$ cat config.mk
export PLATFORM = ihp-sg13g2
export DESIGN_NAME = mul_arb
export DESIGN_NICKNAME = d
export VERILOG_FILES = /design/src/rtl/kyber_pkg.sv /design/src/rtl/mul_reduce.sv /design/src/rtl/rr_arbiter.sv /design/src/rtl/mul_arb.sv
export SDC_FILE = /design/constraint.sdc
export NUM_CORES = 1
export LEC_CHECK = 0
export ABC_CLOCK_PERIOD_IN_PS = 7090
export BUFFER_PORTS_ARGS = -buffer_cell sg13g2_buf_2
export CAP_MARGIN = 20
export CORE_ASPECT_RATIO = 1.1
export CORE_UTILIZATION = 50
export CTS_CLUSTER_DIAMETER = 30
export DETAILED_ROUTE_END_ITERATION = 10
export PLACE_DENSITY = 0.65
export SYNTH_ARGS = -nofsm -noshare
export SYNTH_HDL_FRONTEND = slang
export SYNTH_SLANG_ARGS = --single-unit
$ cat constraint.sdc
create_clock -name clk -period 7.09 [get_ports clk]
set_input_delay 1.0635 -clock clk [delete_from_list [all_inputs] [get_ports clk]]
set_output_delay 1.0635 -clock clk [all_outputs]
set_load 0.01 [all_outputs]
$ cat src/rtl/kyber_pkg.sv
// Shared Kyber arithmetic constants and the coefficient type used by the
// multiplier datapath and its arbiter.
package kyber_pkg;

  localparam int KYBER_Q   = 3329;
  localparam int COEF_W    = 12;
  localparam int MUL_LAT   = 4;
  // floor(2^24 / q); every 12x12 product fits below 2^24
  localparam int BARRETT_M = 5039;

  typedef logic [COEF_W-1:0] coef_t;

  function automatic logic [13:0] cond_sub_q(input logic [13:0] x);
    return (x >= 14'(KYBER_Q)) ? (x - 14'(KYBER_Q)) : x;
  endfunction

endpackage

$ cat src/rtl/mul_reduce.sv
// Pipelined a*b mod q (q = 3329) using Barrett reduction; fixed 4-cycle
// latency from a/b to res, no stall, no reset on the datapath.
module mul_reduce
  import kyber_pkg::*;
(
  input  logic  clk,
  input  coef_t a,
  input  coef_t b,
  output coef_t res
);

  logic [23:0] p_q;
  logic [23:0] p2_q;
  logic [12:0] qe_q;
  logic [13:0] r_q;
  coef_t       res_q;

  // Barrett estimate may undershoot the true quotient by up to 2, so r < 3q
  always_ff @(posedge clk) begin
    p_q   <= 24'(a) * 24'(b);
    p2_q  <= p_q;
    qe_q  <= 13'((37'(p_q) * 37'(BARRETT_M)) >> 24);
    r_q   <= 14'(25'(p2_q) - 25'(qe_q) * 25'(KYBER_Q));
    res_q <= 12'(cond_sub_q(cond_sub_q(r_q)));
  end

  assign res = res_q;

endmodule

$ cat src/rtl/rr_arbiter.sv
// Round-robin grant: first asserted request scanning upward from ptr_i
// modulo N. en_i = 0 suppresses every grant.
module rr_arbiter #(
  parameter int N   = 4,
  parameter int IDW = (N > 1) ? $clog2(N) : 1
) (
  input  logic [N-1:0]   req_i,
  input  logic           en_i,
  input  logic [IDW-1:0] ptr_i,
  output logic [N-1:0]   gnt_o,
  output logic [IDW-1:0] gnt_id_o,
  output logic           gnt_vld_o
);

  logic [IDW-1:0] idx_s;

  always_comb begin
    gnt_o     = '0;
    gnt_id_o  = '0;
    gnt_vld_o = 1'b0;
    idx_s     = '0;
    for (int k = 0; k < N; k++) begin
      idx_s = IDW'((int'(ptr_i) + k) % N);
      if (en_i && !gnt_vld_o && req_i[idx_s]) begin
        gnt_o[idx_s] = 1'b1;
        gnt_id_o     = idx_s;
        gnt_vld_o    = 1'b1;
      end else begin
        gnt_vld_o = gnt_vld_o;
      end
    end
  end

endmodule

$ cat src/rtl/mul_arb.sv
// Shares one mul_reduce among N requesters; a tag pipeline routes each result
// back to its owner. Define MUL_ARB_FIXED_PRIO_EN for fixed lowest-index priority.
module mul_arb
  import kyber_pkg::*;
#(
  parameter int N   = 4,
  parameter int IDW = (N > 1) ? $clog2(N) : 1
) (
  input  logic              clk,
  input  logic              rst,
  input  logic              hold,
  input  logic [N-1:0]      req_valid,
  output logic [N-1:0]      req_ready,
  input  logic [N*COEF_W-1:0] req_a,
  input  logic [N*COEF_W-1:0] req_b,
  output logic [N-1:0]      rsp_valid,
  output coef_t             rsp_data,
  output logic [IDW-1:0]    rsp_id,
  output logic              busy
);

  logic [IDW-1:0] ptr_s;
  logic [IDW-1:0] gnt_id_s;
  logic           gnt_vld_s;
  coef_t          a_s, b_s, res_s;

  logic [MUL_LAT-1:0] tag_vld_q;
  logic [IDW-1:0]     tag_id_q [MUL_LAT];
  logic [N-1:0]       rsp_valid_q, rsp_valid_d;
  coef_t              rsp_data_q, rsp_data_d;
  logic [IDW-1:0]     rsp_id_q, rsp_id_d;

  rr_arbiter #(.N(N), .IDW(IDW)) u_arb (
    .req_i    (req_valid),
    .en_i     (!hold),
    .ptr_i    (ptr_s),
    .gnt_o    (req_ready),
    .gnt_id_o (gnt_id_s),
    .gnt_vld_o(gnt_vld_s)
  );

`ifdef MUL_ARB_FIXED_PRIO_EN
  assign ptr_s = '0;
`else
  logic [IDW-1:0] ptr_q, ptr_d;

  always_comb begin
    ptr_d = ptr_q;
    if (gnt_vld_s) begin
      ptr_d = (gnt_id_s == IDW'(N - 1)) ? '0 : gnt_id_s + IDW'(1);
    end else begin
      ptr_d = ptr_q;
    end
  end

  always_ff @(posedge clk or posedge rst) begin
    if (rst) ptr_q <= '0;
    else     ptr_q <= ptr_d;
  end

  assign ptr_s = ptr_q;
`endif

  // req_ready is one-hot or zero, so an AND-OR mux yields zero with no grant
  always_comb begin
    a_s = '0;
    b_s = '0;
    for (int i = 0; i < N; i++) begin
      a_s = a_s | (req_a[i*COEF_W +: COEF_W] & {COEF_W{req_ready[i]}});
      b_s = b_s | (req_b[i*COEF_W +: COEF_W] & {COEF_W{req_ready[i]}});
    end
  end

  mul_reduce u_mul (
    .clk(clk),
    .a  (a_s),
    .b  (b_s),
    .res(res_s)
  );

  always_ff @(posedge clk or posedge rst) begin
    if (rst) begin
      tag_vld_q <= '0;
      for (int s = 0; s < MUL_LAT; s++) tag_id_q[s] <= '0;
    end else begin
      tag_vld_q   <= {tag_vld_q[MUL_LAT-2:0], gnt_vld_s};
      tag_id_q[0] <= gnt_id_s;
      for (int s = 1; s < MUL_LAT; s++) tag_id_q[s] <= tag_id_q[s-1];
    end
  end

  always_comb begin
    rsp_valid_d = '0;
    rsp_data_d  = rsp_data_q;
    rsp_id_d    = rsp_id_q;
    for (int i = 0; i < N; i++) begin
      rsp_valid_d[i] = tag_vld_q[MUL_LAT-1] && (tag_id_q[MUL_LAT-1] == IDW'(i));
    end
    if (tag_vld_q[MUL_LAT-1]) begin
      rsp_data_d = res_s;
      rsp_id_d   = tag_id_q[MUL_LAT-1];
    end else begin
      rsp_data_d = rsp_data_q;
      rsp_id_d   = rsp_id_q;
    end
  end

  always_ff @(posedge clk or posedge rst) begin
    if (rst) begin
      rsp_valid_q <= '0;
      rsp_data_q  <= '0;
      rsp_id_q    <= '0;
    end else begin
      rsp_valid_q <= rsp_valid_d;
      rsp_data_q  <= rsp_data_d;
      rsp_id_q    <= rsp_id_d;
    end
  end

  assign rsp_valid = rsp_valid_q;
  assign rsp_data  = rsp_data_q;
  assign rsp_id    = rsp_id_q;
  assign busy      = (|tag_vld_q) | (|rsp_valid_q);

endmodule

==> flow_metrics.tcl, run 1 <==
set metrics [dict create \
    grt_remaining_overflow 0 \
    cts_resized 0 \
    dr.pass1.iters 5 \
    synth_top_cell_area_share 0.1412 \
    synth.yosys.seq_area_share 0.1357 \
    final_cells 3524 \
    grt_pass1_wl_um 136700 \
    crit_fanout 8 \
    drv_fanout 1 \
    fill_cells 4760 \
    n_antenna_cell 0 \
    drt-total-wl_um 87530 \
    cpMostUsedCell "buf_1" \
    fin_nets 3626 \
    worstMarginPinSlew_ns 0.6043 \
    cap_violations 0 \
    postCtsSetupRepairBufs 0 \
    grt_use_total 0.1111 \
    yosysUniqueCellTypes 42 \
    tap_cells 0 \
    synthCells 3449 \
    status "finished, violations left" \
    start_util 0.5068 \
    cts_hold_buf 0 \
    drive_gt1_frac 0.05193 \
    mostFrequentLayoutCells "383 x xnor2_1, 375 x nand2_1, 365 x o21ai_1" \
    die_h_um 329.3 \
    crit_type "primary input to flip-flop" \
    post-route-period-util 0.8224 \
    clk_path_buf_depth 2 \
    cp.required_ns 7.18 \
    cp-start-kind "primary input" \
    critical_path_arrival_ns 5.92 \
    core_area_um2 77680 \
    slew_headroom 0.7590 \
    pre_cts_ws_ns 1.098 \
    wire_per_inst_um 24.84 \
    cts_buffers 17 \
    rows 77 \
    grt_pass1_vias 21610 \
    fin_ws_ns 1.259 \
    fin_crit_ns 5.831 \
    path_clk_slew_ns 0.03 \
    fin_tns_setup_ns 0 \
    synth_top_area_cell "xnor2_1" \
    post_synth_main_area_contributors "xnor2_1 14%, dfrbpq_1 14%, o21ai_1 8.4%" \
    gp_congestion 0.5872 \
    antenna_left 0 \
    yosys_register_bits 109 \
    hold_viol 0 \
    rsz0062_at_grt "false" \
    areaGrowthSynthToFinish_pct 0.2121 \
    crit_slowest_cell "a221oi_1" \
    ys.flop_type "dfrbpq_1" \
    slowest_delay_ns 0.28 \
    clock_skew_ns 0.01944 \
    syn_area_per_cell_um2 11.41 \
    endpoint_kind "flip-flop" \
    io_buffers 125 \
    die-area_um2 99620 \
    hold_class "flip-flop to flip-flop" \
    multi_input_area_um2 29140 \
    clkSinkCount 109 \
    drc_errors 0 \
    violations "fanout limit" \
    via_count 23780 \
    place_inst 3504 \
    antenna_found_initial 0 \
    drtIter0Drc 2025 \
    cts_root_buffer "buf_16" \
    slew_violations 0 \
    hpwl_um 74160 \
    die_width_um 302.5 \
    fmax_mhz 171.5 \
    grt_max_degree 17 \
    clk_latency_ns 0.23 \
    synthesis.area_um2 39370 \
    fin_util 0.5078 \
    vias_per_cell 6.747 \
    final_common_cell "xnor2_1" \
    setup_viol 0 \
    cts_tree "done" \
    register_area_um2 5340 \
    ios 126 \
    htreeDepth 4 \
    synth_warnings 1 \
]
## area by class of cell
cell class                      instances  share of cell area
Clock buffer                           17             0.01955
Clock inverter                          3           0.0004139
Inverter                              124             0.01734
Multi-Input combinational cell       2821              0.7388
Sequential cell                       109              0.1354
Tie cell                               77             0.01417
Timing Repair Buffer                  373             0.07442
## cells by family (layout without fill, tap and decap cells)
| group | Yosys count | count (layout) | synth area share |
|---|---|---|---|
| flops | 109 | 109 | 0.1357 |
| simple gates | 1321 | 1321 | 0.2874 |
| other cells | 1 | 77 | 0.0001844 |
| buf+inv | 518 | 517 | 0.1239 |
| xor+xnor | 497 | 497 | 0.1833 |
| compound gates | 972 | 972 | 0.2548 |
| mux | 31 | 31 | 0.01489 |
## through the flow
stage	hold slack (ns)	instance area, um^2
2_1_floorplan	0.1836	39920
3_3_place_gp	0.1861	38660
3_5_place_dp	0.1869	38660
4_1_cts	0.1919	39450
5_1_grt	0.1978	39450
6_report	0.1935	39450
## registers in the layout, indices dropped and copies added, names as in the netlist
register / count
ptr_q: 2
rsp_valid: 4
u_mul.p_q: 24
u_mul.r_q: 14
tag_id_q: 8
u_mul.res: 12
u_mul.qe_q: 13
u_mul.p2_q: 14
rsp_id: 2
tag_vld_q: 4
rsp_data: 12
## worst max-delay path, delay by kind of cell
kind	cells	cell delay, ns
xor+xnor	6	0.98
mux	2	0.38
simple gates	5	0.49
buf+inv	8	1.30
compound gates	11	1.67
## synth_stat cells, types with 4 or more instances
| cell type | instances |
|---|---|
| buf_16 | 4 |
| nand4_1 | 57 |
| or3_1 | 36 |
| a21o_1 | 88 |
| nand2_1 | 375 |
| inv_1 | 119 |
| nand3_1 | 92 |
| a21oi_1 | 272 |
| nor4_1 | 36 |
| xor2_1 | 114 |
| and4_1 | 6 |
| and2_1 | 71 |
| nand2_2 | 4 |
| nor3_2 | 4 |
| nor3_1 | 64 |
| buf_2 | 93 |
| inv_2 | 5 |
| buf_8 | 41 |
| buf_1 | 209 |
| xnor2_1 | 383 |
| buf_4 | 47 |
| or2_1 | 50 |
| dfrbpq_1 | 109 |
| or4_1 | 4 |
| nor2b_1 | 94 |
| a221oi_1 | 104 |
| a22oi_1 | 124 |
| and3_1 | 11 |
| nor2_1 | 303 |
| o21ai_1 | 365 |
| a21oi_2 | 14 |
| nand3b_1 | 28 |
| mux2_1 | 28 |
| a21o_2 | 5 |
| nand2b_1 | 80 |
## final timing paths
| check | cells after the start | startpoint | slack, ns | endpoint |
|---|---|---|---|---|
| min | 0 | tag_id_q[6] | 0.19 | tag_id_q[4] |
| max reg2reg | 27 | u_mul.p_q[8] | 1.73 | u_mul.qe_q[11] |
| min in group asynchronous | 2 | rst | 1.14 | tag_vld_q[2] |
| min reg2reg | 0 | tag_id_q[6] | 0.19 | tag_id_q[4] |
| max | 32 | req_valid[0] | 1.26 | u_mul.p_q[22] |
| max in group asynchronous | 5 | rst | 5.23 | rsp_data[11] |
## metal layers
layer,GRT usage,vias to the layer above,routed length (um)
Metal5,0,-,65
Metal4,0.009145,10,8472
Metal3,0.1565,1260,34930
Metal2,0.2954,10650,44070
Metal1,-,11860,-
Power of run 1 is not shown: default switching activity piles up to over one toggle a cycle in this logic, so the estimate is an artifact.
==> run 2: changes to the inputs <==
ABC_AREA = 1   (was unset)
ABC_CLOCK_PERIOD_IN_PS = 5100   (was 7090)
PLACE_DENSITY = 0.69   (was 0.65)
clock period = 5.1 ns   (was 7.09 ns; I/O delays follow)
==> run 2 against run 1 <==
The run still ends with fanout limit unresolved. Via count down 29%. Non-clock buffer count down 168. Global-route usage down 1.9 points. Cell area down 17%. Flip-flop and latch count unchanged. Die area down 19%. Count of clock-buffer cells in the layout unchanged. Register-to-register slack worse by 1.3 ns. Critical endpoint unchanged.
==> flow_metrics.tcl, run 2 <==
set metrics [dict create \
    grt_max_degree 17 \
    n_antenna_cell 0 \
    drtIter0Drc 896 \
    top_regs "u_mul.p_q (24), u_mul.p2_q (14), u_mul.r_q (14)" \
    slowest_delay_ns 0.33 \
    hpwl_um 49840 \
    fin_ws_ns 0.4675 \
    synth-simple-area-share 0.3855 \
    gp_congestion 0.5958 \
    syn_area_per_cell_um2 11.05 \
    vias_per_cell 5.555 \
    wire_per_inst_um 19.04 \
    synth.yosys.seq_area_share 0.1715 \
    cts_buffers 17 \
    drc_errors 0 \
    post-route-period-util 0.9083 \
    grt_pass1_wl_um 93250 \
    synth_warnings 1 \
    top_register "u_mul.p_q" \
    crit_slowest_cell "nor2_1" \
    io_buffers 125 \
    fill_cells 3747 \
    setup_viol 0 \
    largest_reg_flops 24 \
    start_util 0.5098 \
    cts_root_buffer "buf_8" \
    grt_use_total 0.09235 \
    cts_tree "done" \
    mostFrequentLayoutCells "624 x nand2_1, 286 x inv_1, 272 x xnor2_1" \
    core_area_um2 61070 \
    htreeDepth 4 \
    crit_fanout 8 \
    final_common_cell "nand2_1" \
    ios 126 \
    synth-compound-area-share 0.1011 \
    drive_gt1_frac 0.1045 \
    clk_latency_ns 0.31 \
    cap_violations 0 \
    endpoint_kind "flip-flop" \
    dr_wl_metal3_um 22650 \
    cp.required_ns 5.29 \
    cpMostUsedCell "nand2_2" \
    status "finished, violations left" \
    die_h_um 296.7 \
    drv_fanout 1 \
    synthCells 2819 \
    muxShareOfSynthArea 0.006993 \
    clk_path_buf_depth 2 \
    fmax_mhz 215.9 \
    slew_violations 0 \
    tap_cells 0 \
    clock_skew_ns 0.01260 \
    areaGrowthSynthToFinish_pct 5.705 \
    synth_top_area_cell "dfrbpq_1" \
    synth_most_common_cell "nand2_1" \
    ys.flop_type "dfrbpq_1" \
    grt_remaining_overflow 0 \
    pre_cts_ws_ns 0.1603 \
    die-area_um2 80990 \
    metal2Wirelength_um 31490 \
    clkSinkCount 109 \
    path_clk_slew_ns 0.03 \
    antenna_found_initial 0 \
    busiest_layer "Metal2" \
    grtUsagemetal3 0.1381 \
    dr.pass1.iters 5 \
    synthesis.area_um2 31140 \
    crit_type "flip-flop to flip-flop" \
    synth_common_cells "626 x nand2_1, 283 x inv_1, 272 x nor2_1, 272 x xnor2_1, 234 x xor2_1" \
    wl_metal4_um 3373 \
    rows 68 \
    die_width_um 272.9 \
    violations "fanout limit" \
    hold_viol 0 \
    fin_crit_ns 4.632 \
    use_metal2 0.2343 \
    grtUsagemetal4 0.005690 \
    cp-start-kind "flip-flop" \
    post_synth_main_area_contributors "dfrbpq_1 17%, nand2_1 15%, xnor2_1 13%" \
    synth_xor_area_frac 0.2359 \
    slew_headroom 0.8314 \
    drt-total-wl_um 57550 \
    hold_class "flip-flop to flip-flop" \
    via_count 16790 \
    yosysUniqueCellTypes 38 \
    yosys_register_bits 109 \
    worstMarginPinSlew_ns 0.4226 \
    fin_nets 3125 \
    grt_pass1_vias 16170 \
    synth_top_cell_area_share 0.1715 \
    synth_comb_area_leader "simple AND/OR/NAND/NOR gates" \
    critical_path_arrival_ns 4.82 \
    cts_hold_buf 0 \
    antenna_left 0 \
]
## run 2: final cells by class
type	count	area [um^2]	area share
clock buffers	17	749.3	0.02277
repair buffers	205	1755	0.05331
inverters	307	1755	0.05331
tie cells	77	558.8	0.01698
flip-flops and latches	109	5340	0.1622
multi-input cells	2305	22740	0.6909
clock inverters	3	16.33	0.0004961
## run 2: cell families (layout without fill, tap and decap cells)
kind of cell | after synthesis | count (layout)
and+or+nand+nor | 1465 | 1465
xor gates and xnor gates | 506 | 506
buffers and inverters | 404 | 532
AOI/OAI and AO/OA | 322 | 322
DFF | 109 | 109
muxes | 12 | 12
other | 1 | 77
## run 2: worst max-delay path: cells and delay by family, from the launching register on
| kind | cells | cell delay [ns] |
|---|---|---|
| AO/OA/AOI/OAI | 3 | 0.29 |
| XOR/XNOR | 3 | 0.46 |
| buffers and inverters | 5 | 0.60 |
| flip-flops | 1 | 0.25 |
| AND/OR/NAND/NOR | 35 | 2.90 |
## run 2: timing repair
action	4_1_cts	5_1_grt
setup buffers	0	11
resized for setup	0	10
endpoints found under the setup margin	0	5
## run 2: through the flow
stage	area, um^2	hold WS [ns]	utilization	std cells	TNS (ns)
after global placement	32020	0.1851	0.5243	2992	0
final	32910	0.1923	0.5389	3023	0
after CTS	32790	0.1940	0.5369	3012	0
after floorplan	31690	0.1836	-	2895	0
after detailed placement	32020	0.1842	0.5243	2992	0
after global routing	32910	0.2026	0.5389	3023	-0.06987
## run 2: layer usage
layer   vias up  share of wire
Metal1     9094              -
Metal2     7237           0.55
Metal3      458           0.39
Metal4        4          0.059
Metal5        -        0.00059
## run 2: final timing paths
kind	cells after the start	to	from	slack, ns
max	46	u_mul.p_q[22]	ptr_q[0]	0.47
min	0	tag_id_q[2]	tag_id_q[4]	0.19
max reg2reg	46	u_mul.p_q[22]	ptr_q[0]	0.47
min reg2reg	0	tag_id_q[2]	tag_id_q[4]	0.19
max in group asynchronous	5	rsp_data[10]	rst	3.68
min in group asynchronous	2	tag_id_q[2]	rst	0.68
Power of run 2 is left out for the same reason.
==> run 3: changes to the inputs <==
ABC_CLOCK_PERIOD_IN_PS = 4900   (was 5100)
PLACE_DENSITY = 0.66   (was 0.69)
clock period = 4.9 ns   (was 5.1 ns; I/O delays follow)
==> run 3 against run 2 <==
Critical path type is now primary input to flip-flop. Sequential share of layout area hardly changed. The run still ends with fanout limit unresolved. Cell area increased by 0.33%. Die area unchanged. Global-route usage down 0.063 points.
==> flow_metrics.tcl, run 3 (synthesis results as in run 2) <==
set metrics [dict create \
    n_antenna_cell 0 \
    clk_path_buf_depth 2 \
    slew_headroom 0.8654 \
    drtIter0Drc 816 \
    htreeDepth 4 \
    final_cells 3035 \
    tap_cells 0 \
    hold-path-cell-count 0 \
    ios 126 \
    drive_gt1_frac 0.1064 \
    start_util 0.5098 \
    cap_violations 0 \
    top_regs "u_mul.p_q (24), u_mul.p2_q (14), u_mul.r_q (14)" \
    vias_per_cell 5.527 \
    fin_nets 3137 \
    fill_cells 3756 \
    cp-start-kind "primary input" \
    drc_errors 0 \
    die_width_um 272.9 \
    setup_viol 0 \
    io_buffers 125 \
    drt-total-wl_um 57230 \
    crit_type "primary input to flip-flop" \
    rr_worst_depth 42 \
    clock_skew_ns 0.01288 \
    crit_fanout 8 \
    final_common_cell "nand2_1" \
    r2r_slack_ns 0.37 \
    hp-start "tag_id_q[7]" \
    slew_violations 0 \
    grt_max_degree 17 \
    slowest_delay_ns 0.19 \
    cts_hold_buf 0 \
    antenna_left 0 \
    post-route-period-util 0.9300 \
    critical_path_arrival_ns 4.74 \
    fin_crit_ns 4.557 \
    cts_tree "done" \
    cts_root_buffer "buf_8" \
    hpwl_um 49790 \
    hold_viol 0 \
    clk_latency_ns 0.31 \
    areaGrowthSynthToFinish_pct 6.049 \
    rr_startpoint "ptr_q[0]" \
    die-area_um2 80990 \
    rsz0062_at_grt "true" \
    dr.pass1.iters 5 \
    rows 68 \
    grt_remaining_overflow 0 \
    gp_congestion 0.5985 \
    clkSinkCount 109 \
    grt_use_total 0.09172 \
    antenna_found_initial 0 \
    grt_pass1_vias 16160 \
    cp.required_ns 5.08 \
    place_inst 2997 \
    drv_fanout 1 \
    whs_ns 0.1925 \
    core_area_um2 61070 \
    worstMarginPinSlew_ns 0.3374 \
    r2r_end "u_mul.p_q[23]" \
    path_clk_slew_ns 0.03 \
    violations "fanout limit" \
    cpMostUsedCell "xor2_1" \
    cts_buffers 17 \
    largest_reg_flops 24 \
    mostFrequentLayoutCells "626 x nand2_1, 286 x inv_1, 272 x xnor2_1" \
    fmax_mhz 219.4 \
    crit_slowest_cell "xor2_1" \
    via_count 16770 \
    wire_per_inst_um 18.86 \
    die_h_um 296.7 \
    top_register "u_mul.p_q" \
    holdPathEnd "tag_id_q[5]" \
    grt_pass1_wl_um 92470 \
    endpoint_kind "flip-flop" \
    status "finished, violations left" \
    hold_class "flip-flop to flip-flop" \
]
-- run 3: worst max path at each step --
stage,cells past startpoint,startpoint,slack [ns],endpoint
global placement,37,req_valid[0],0.13,u_mul.p_q[22]
CTS,38,ptr_q[0],0.25,u_mul.p_q[21]
global route,44,ptr_q[0],-0.04,u_mul.p_q[23]
finish,39,req_valid[0],0.34,u_mul.p_q[23]
detailed placement,35,req_valid[0],0.05,u_mul.p_q[21]
floorplan,40,req_valid[0],0.73,u_mul.p_q[22]
-- run 3: stage by stage --
stage          worst slack (ns)    util  cell area, um^2   TNS, ns
6_report                 0.3428  0.5407            33020         0
5_1_grt                -0.03787  0.5407            33020  -0.06836
4_1_cts                  0.2494  0.5375            32830         0
3_5_place_dp            0.05324  0.5250            32060         0
3_3_place_gp             0.1289  0.5250            32060         0
2_1_floorplan            0.7339       -            31690         0
-- run 3: critical path: cells and delay by family --
kind | cells | cell delay (ns)
compound gates | 5 | 0.52
xor+xnor | 10 | 1.60
simple gates | 14 | 1.08
buf+inv | 10 | 0.80
-- run 3: what timing repair did --
item                                   in CTS  in global routing
setup endpoints to repair                   0                  7
endpoints found under the hold margin       0                  0
gates resized for setup                     0                  9
setup buffers                               0                 19
-- run 3: layout make-up --
class,count,area [um^2],area share
Multi-Input combinational cell,2305,22730,0.6883
Sequential cell,109,5342,0.1618
Timing Repair Buffer,217,1871,0.05665
Inverter,307,1755,0.05313
Clock buffer,17,749.3,0.02269
Tie cell,77,558.8,0.01692
Clock inverter,3,16.33,0.0004945
-- run 3: metal layers --
metal	routed length [um]	track usage
Metal5	0	0
Metal4	2966	0.004035
Metal3	22710	0.1379
Metal2	31560	0.2334
Power of run 3 is left out for the same reason.
